==> src/rtl/riscv_core_if_fetch_ctrl.sv <==
// Fetch-control front end of the IF stage.
// It issues instruction-bus requests for the current PC. It buffers a response
// that ID cannot take yet, and it handles ID stalls and branch redirects.
// Ports:
//   CLK, RST                      clock, synchronous active-low reset
//   ACT                           stage activity (IF output unit write enable)
//   r_pc_Q                        current PC register value
//   redirect_valid, redirect_pc   one-cycle redirect request and target
//   id_stall_req                  ID cannot accept an instruction this cycle
//   ibus_req, ibus_addr           registered instruction bus request
//   ibus_ack, ibus_rdata, ibus_err  bus response
//   s_if_pcin_Q                   next PC (combinational)
//   s_id_clear_Q, s_id_stall_Q    ID bubble / hold controls (combinational)
//   if_instr, if_fault            registered instruction for ID and its fault flag
module riscv_core_if_fetch_ctrl #(
  parameter logic [31:0] RESET_PC  = 32'h0000_0000,
  parameter logic [31:0] NOP_INSTR = 32'h0000_0013
) (
  input  logic        CLK,
  input  logic        RST,
  input  logic        ACT,
  input  logic [31:0] r_pc_Q,
  input  logic        redirect_valid,
  input  logic [31:0] redirect_pc,
  input  logic        id_stall_req,
  output logic        ibus_req,
  output logic [31:0] ibus_addr,
  input  logic        ibus_ack,
  input  logic [31:0] ibus_rdata,
  input  logic        ibus_err,
  output logic [31:0] s_if_pcin_Q,
  output logic        s_id_clear_Q,
  output logic        s_id_stall_Q,
  output logic [31:0] if_instr,
  output logic        if_fault
);

  localparam int unsigned XLEN = 32;

  typedef enum logic [1:0] {IDLE, WAIT_ACK, HOLD, FLUSH} state_t;

  state_t            state, state_d;
  logic              req_d;
  logic [XLEN-1:0]   addr_d;
  logic [XLEN-1:0]   hold_data, hold_data_d;
  logic              hold_err, hold_err_d;
  logic [XLEN-1:0]   instr_d;
  logic              fault_d;

  logic              deliver;
  logic [XLEN-1:0]   pc_plus4;
  logic [XLEN-1:0]   dlv_data;
  logic              dlv_err;
  logic              unused_bits;

  // Only the word address of a redirect target matters.
  assign unused_bits = ^redirect_pc[1:0];

  assign pc_plus4 = r_pc_Q + XLEN'(4);

  // An instruction is handed to ID only when ID can take it and no redirect is pending.
  assign deliver = ACT & ~id_stall_req & ~redirect_valid &
                   (((state == WAIT_ACK) & ibus_ack) | (state == HOLD));

  assign dlv_data = (state == HOLD) ? hold_data : ibus_rdata;
  assign dlv_err  = (state == HOLD) ? hold_err  : ibus_err;

  // Next-PC selection: redirect, then sequential advance, else hold.
  always_comb begin
    s_if_pcin_Q = r_pc_Q;
    if (redirect_valid) begin
      s_if_pcin_Q = {redirect_pc[XLEN-1:2], 2'b00};
    end else if (deliver) begin
      s_if_pcin_Q = pc_plus4;
    end
  end

  assign s_id_clear_Q = redirect_valid | ~deliver;
  assign s_id_stall_Q = id_stall_req & ~redirect_valid;

  // Next-state, bus request and hold-buffer logic.
  always_comb begin
    state_d     = state;
    req_d       = ibus_req;
    addr_d      = ibus_addr;
    hold_data_d = hold_data;
    hold_err_d  = hold_err;
    unique case (state)
      IDLE: begin
        if (ACT && !redirect_valid) begin
          req_d   = 1'b1;
          addr_d  = {r_pc_Q[XLEN-1:2], 2'b00};
          state_d = WAIT_ACK;
        end
      end
      WAIT_ACK: begin
        if (ibus_ack) begin
          if (redirect_valid) begin
            req_d   = 1'b0;
            state_d = IDLE;
          end else if (deliver) begin
            // Back-to-back issue keeps one instruction per ack.
            addr_d = {pc_plus4[XLEN-1:2], 2'b00};
          end else begin
            req_d       = 1'b0;
            hold_data_d = ibus_rdata;
            hold_err_d  = ibus_err;
            state_d     = HOLD;
          end
        end else if (redirect_valid) begin
          // The request cannot be withdrawn; wait out its ack and drop it.
          state_d = FLUSH;
        end
      end
      FLUSH: begin
        if (ibus_ack) begin
          req_d   = 1'b0;
          state_d = IDLE;
        end
      end
      HOLD: begin
        if (deliver) begin
          state_d = IDLE;
        end else if (redirect_valid) begin
          hold_data_d = '0;
          hold_err_d  = 1'b0;
          state_d     = IDLE;
        end
      end
      default: state_d = IDLE;
    endcase
  end

  // Instruction register handed to ID alongside r_id_pc.
  always_comb begin
    instr_d = if_instr;
    fault_d = if_fault;
    if (ACT) begin
      if (deliver) begin
        instr_d = dlv_err ? NOP_INSTR : dlv_data;
        fault_d = dlv_err;
      end else if (!s_id_stall_Q) begin
        instr_d = NOP_INSTR;
        fault_d = 1'b0;
      end
    end
  end

  // State register.
  always_ff @(posedge CLK) begin
    if (!RST) begin
      state     <= IDLE;
      ibus_req  <= 1'b0;
      ibus_addr <= RESET_PC;
      hold_data <= '0;
      hold_err  <= 1'b0;
      if_instr  <= NOP_INSTR;
      if_fault  <= 1'b0;
    end else begin
      state     <= state_d;
      ibus_req  <= req_d;
      ibus_addr <= addr_d;
      hold_data <= hold_data_d;
      hold_err  <= hold_err_d;
      if_instr  <= instr_d;
      if_fault  <= fault_d;
    end
  end

endmodule

==> config.mk <==
export PLATFORM = ihp-sg13g2
export DESIGN_NAME = riscv_core_if_fetch_ctrl
export DESIGN_NICKNAME = d
export VERILOG_FILES = /design/src/rtl/riscv_core_if_fetch_ctrl.sv
export SDC_FILE = /design/constraint.sdc
export NUM_CORES = 1
export LEC_CHECK = 0
export BUFFER_PORTS_ARGS = -buffer_cell sg13g2_buf_2
export CAP_MARGIN = 20
export CORE_UTILIZATION = 49
export DETAILED_ROUTE_END_ITERATION = 12
export HOLD_SLACK_MARGIN = 0.15
export PLACE_DENSITY = 0.9
export SLEW_MARGIN = 10
export SYNTH_ARGS = -nofsm -noshare
export SYNTH_HDL_FRONTEND = slang
export SYNTH_SLANG_ARGS = --single-unit
==> constraint.sdc <==
create_clock -name CLK -period 2.1 [get_ports CLK]
set_input_delay 0.525 -clock CLK [delete_from_list [all_inputs] [get_ports CLK]]
set_output_delay 0.525 -clock CLK [all_outputs]
set_load 0.1 [all_outputs]
== Word-level counts from Yosys, hierarchy flattened ==
Index checks and enable logic that the tools add are counted.
W data, S select, Z words.

* Add/subtract/negate cells: 1
* Equal/unequal tests: 15
* Multiplexer cells: 41
* Bitwise operators: 10
* Reductions and logical operators: 11

{| class="wikitable"
|+ Operator list
! cell !! number
|-
| $mux W32 || 15
|-
| $pmux W32 S2 || 2
|-
| $add A32 B3 Y32 const B || 1
|-
| $mux W2 || 8
|-
| $ne A2 B2 Y1 const B || 8
|-
| $reduce_and A5 Y1 || 3
|-
| $mux W1 || 13
|-
| $ne A3 B3 Y1 const B || 3
|-
| $pmux W2 S4 || 1
|-
| $reduce_and A6 Y1 || 1
|-
| $and A1 B1 Y1 || 5
|-
| $eq A2 B2 Y1 const B || 2
|-
| $reduce_bool A2 Y1 || 2
|-
| $not A1 Y1 || 3
|-
| $pmux W1 S3 || 1
|-
| $reduce_bool A3 Y1 || 1
|-
| $eq A2 B1 Y1 const B || 1
|-
| $logic_not A2 Y1 || 1
|-
| $ne A2 B1 Y1 const B || 1
|-
| $or A1 B1 Y1 || 2
|-
| $pmux W1 S2 || 1
|-
| $reduce_and A2 Y1 || 1
|-
| $logic_and A1 B1 Y1 || 1
|-
| $logic_not A1 Y1 || 1
|}

* Register bits after elaboration: 101
* Bits of input ports: 103
* Output and inout port bits: 100
* Logic and storage cells: 85

== Logic depth before layout (Yosys ltp) ==
* Word-level depth: 8
* Mapped depth: 10

== Worst setup path after synthesis ==
No wires, ideal clock.

* Kind: input-to-output
* Start point: in r_pc_Q[5]
* End point: out s_if_pcin_Q[20]
* Data arrival time: 2.260 ns
* Data required time: 1.575 ns
* Path slack: -0.685 ns
* Stages on the path: 10
* Cell sequence: buf_8 > and4_1 > buf_8 > and4_1 > buf_8 > nand4_1 > buf_4 > buf_16 > nand2_1 > nand4_1

* Longest elaborated chain between the ends: 3

{| class="wikitable"
|+ RTL lines
! element !! line !! text
|-
| start, declared || 22 || <nowiki>input logic [31:0] r_pc_Q,</nowiki>
|-
| $add A32 B3 Y32 || 59 || <nowiki>assign pc_plus4 = r_pc_Q + XLEN'(4);</nowiki>
|-
| $mux W32 || 73 || <nowiki>end else if (deliver) begin</nowiki>
|-
| $mux W32 || 71 || <nowiki>if (redirect_valid) begin</nowiki>
|-
| end, declared || 31 || <nowiki>output logic [31:0] s_if_pcin_Q,</nowiki>
|}

Every way passes these cells.

== Worst setup path in the final report ==
* Start point: in r_pc_Q[2]
* End point: out s_if_pcin_Q[19]

The elaborated chain is that of the path after synthesis.

==> impl_metrics.tcl <==
set metrics [dict create \
    p_leak_nw 535 \
    finalSetupViolCount 29 \
    synthDistinctLibCells 37 \
    worst_pin_slew_ns 0.424 \
    ant_nets 0 \
    wl_metal2_um 18100 \
    cts_max_level 4 \
    vdd_drop_max_mv 8.52 \
    hp-class "flop to flop" \
    yosysTopAreaCell "dfrbpq_1" \
    cp_max_fo 4 \
    wl_metal3_um 13300 \
    clkLatencyLatePin_ns 0.30 \
    syn_to_final_growth_pct 48.6 \
    grt_pass1_vias 7074 \
    end_kind "output port" \
    final_common_cell "buf_2" \
    drv_fanout 1 \
    ctsRootBufferMaster "buf_8" \
    cts_sinks 99 \
    finalCriticalPeriod_ns 2.28 \
    rsz0062_at_grt "yes" \
    drive_gt1_frac 0.244 \
    synth_comb_area_leader "simple AND/OR/NAND/NOR gates" \
    synth-main-ff-cell "dfrbpq_1" \
    power_density_nw_per_um2 308 \
    synth_compound_area_frac 0.140 \
    fp-row-count 40 \
    grt_max_degree 17 \
    dr.pass1.iters 5 \
    final_cell_mix "187 x buf_2, 151 x buf_1, 99 x tiehi, 98 x dfrbpq_1" \
    synth.area.top_cells "dfrbpq_1 41%, mux2_1 6.0%, and2_1 5.1%, nand2_1 4.4%, o21ai_1 4.1%" \
    max_slew_margin 0.831 \
    maxSlewViolCount 0 \
    hold_viol_final 0 \
    start_util 0.507 \
    setup_tns_ns -2.80 \
    fin_cells 1232 \
    multiInputGateArea_sq_um 6110 \
    netlist_instances 786 \
    wl_metal4_um 3670 \
    cts.clk_slew.worst_paths_ns 0.03 \
    grt_pass1_wl_um 50600 \
    routed_wl_um 35100 \
    fin_skew_ns 0.0158 \
    power_mw 5.45 \
    routedWlPerCell_um 28.5 \
    drc 0 \
    core_area_sq_um 23400 \
    viasPerCell 6.15 \
    critical_path_class "primary input to output port" \
    antenna_found_initial 0 \
    layout.nets 1324 \
    holdWs_ns 0.289 \
    numPortBuffers 198 \
    synth_simple_gate_area_share 0.268 \
    cts_made_buffers 17 \
    status "complete, but fails checks" \
    yosys_warnings 1 \
    required_ns 1.57 \
    gp_congestion 0.601 \
    netlist_area_sq_um 11900 \
    cts_max_path_buffers 2 \
    dp_cells 1153 \
    nFillCells 933 \
    dp_hpwl_um 26100 \
    ios 203 \
    grt_use_total 0.123 \
    muxShareOfSynthArea 0.0595 \
    critPathArrivalTime_ns 1.75 \
    maxCapViolCount 0 \
    fin_ws_ns -0.177 \
    ys_seq_elements 99 \
    ctsHoldBuffers 0 \
    violations "fanout limit, setup timing" \
    tap_cells 0 \
    synthXorXnorAreaFrac 0.0391 \
    finalCritPeriodShare 1.08 \
    setup.worst_path.start_class "primary input" \
    vias 7579 \
    cts_tree "done" \
    die_area_sq_um 36400 \
    regArea_sq_um 4850 \
    drt_iter0_drc 842 \
    syn_avg_cell_area_sq_um 15.1 \
    diodes 0 \
    gr-total-overflow 0 \
    max_freq_mhz 439 \
    yosysTopAreaCellShare 0.408 \
    fp.dieH_um 191 \
    die_width_um 191 \
    ys_seq_area_frac 0.408 \
]
[report_power, final]
part	internal, mW	switching [mW]
Clock	1.16	0.597
Combinational	0.432	0.635
Sequential	2.61	0.0196
[worst max-delay path, cell delays in order]
cell	delay (ns)
buf_16	0.05
and4_1	0.18
and4_2	0.23
buf_2	0.10
nand4_1	0.18
xnor2_1	0.17
o21ai_1	0.11
buf_2	0.11
buf_16	0.09
[path summary, 6_finish.rpt]
kind | endpoint | depth (start not counted) | startpoint | slack, ns
worst max-delay path | s_if_pcin_Q[19] | 9 | r_pc_Q[2] | -0.18
worst min-delay path | ibus_addr[11] | 2 | ibus_addr[11] | 0.29
worst max register to register | if_fault | 24 | state[1] | -0.05
worst min register to register | ibus_addr[11] | 2 | ibus_addr[11] | 0.29
[cells by family after synthesis]
family | count (synthesis)
other | 2
buffers and inverters | 103
and+or+nand+nor | 352
DFF | 99
AOI/OAI and AO/OA | 159
muxes | 39
xor gates and xnor gates | 32
[repair_timing]
item	CTS	global route
endpoints found under the setup margin	30	31
setup buffers	36	14
gates resized for setup	41	29
endpoints found under the hold margin	0	0
pin swaps	37	29
[Yosys cell counts (14+ instances only)]
master,instances
nand4_1,36
mux2_1,39
dfrbpq_1,99
a21oi_1,25
inv_1,17
o21ai_1,54
nand2_1,72
xor2_1,22
nand3_1,33
nor2_1,63
nor3_1,14
a21o_1,35
buf_2,20
buf_1,47
and2_1,67
a22oi_1,41
nor2b_1,17
[per-layer routing]
metal   up-vias  part of all wire  global-route usage
Metal5        -           0.00054                   0
Metal4        2              0.10              0.0160
Metal3      541              0.38               0.164
Metal2     3450              0.52               0.331
Metal1     3586                 -                   -
[layout make-up]
cell class / instances / share of cell area
clock buffers: 17 / 0.0424
tie cells: 101 / 0.0415
repair buffers: 403 / 0.286
clock inverters: 13 / 0.00401
flip-flops and latches: 99 / 0.275
inverters: 17 / 0.00534
multi-input cells: 582 / 0.346
[metrics by stage]
step           instance area [sq um]  setup WS [ns]  utilization
3_5_place_dp                   15900         -0.221        0.680
3_3_place_gp                   15900         -0.137        0.680
6_report                       17700         -0.177        0.754
4_1_cts                        17400         -0.109        0.740
2_1_floorplan                  12800         -0.636            -
5_1_grt                        17700         -0.213        0.754
[state kept, by name, indices dropped and copies added (netlist names)]
signal and cells:
hold_data 32, ibus_req 1, ibus_addr 30, if_instr 32, state 2, hold_err 1, if_fault 1
Power figures use the tool's default switching activity.
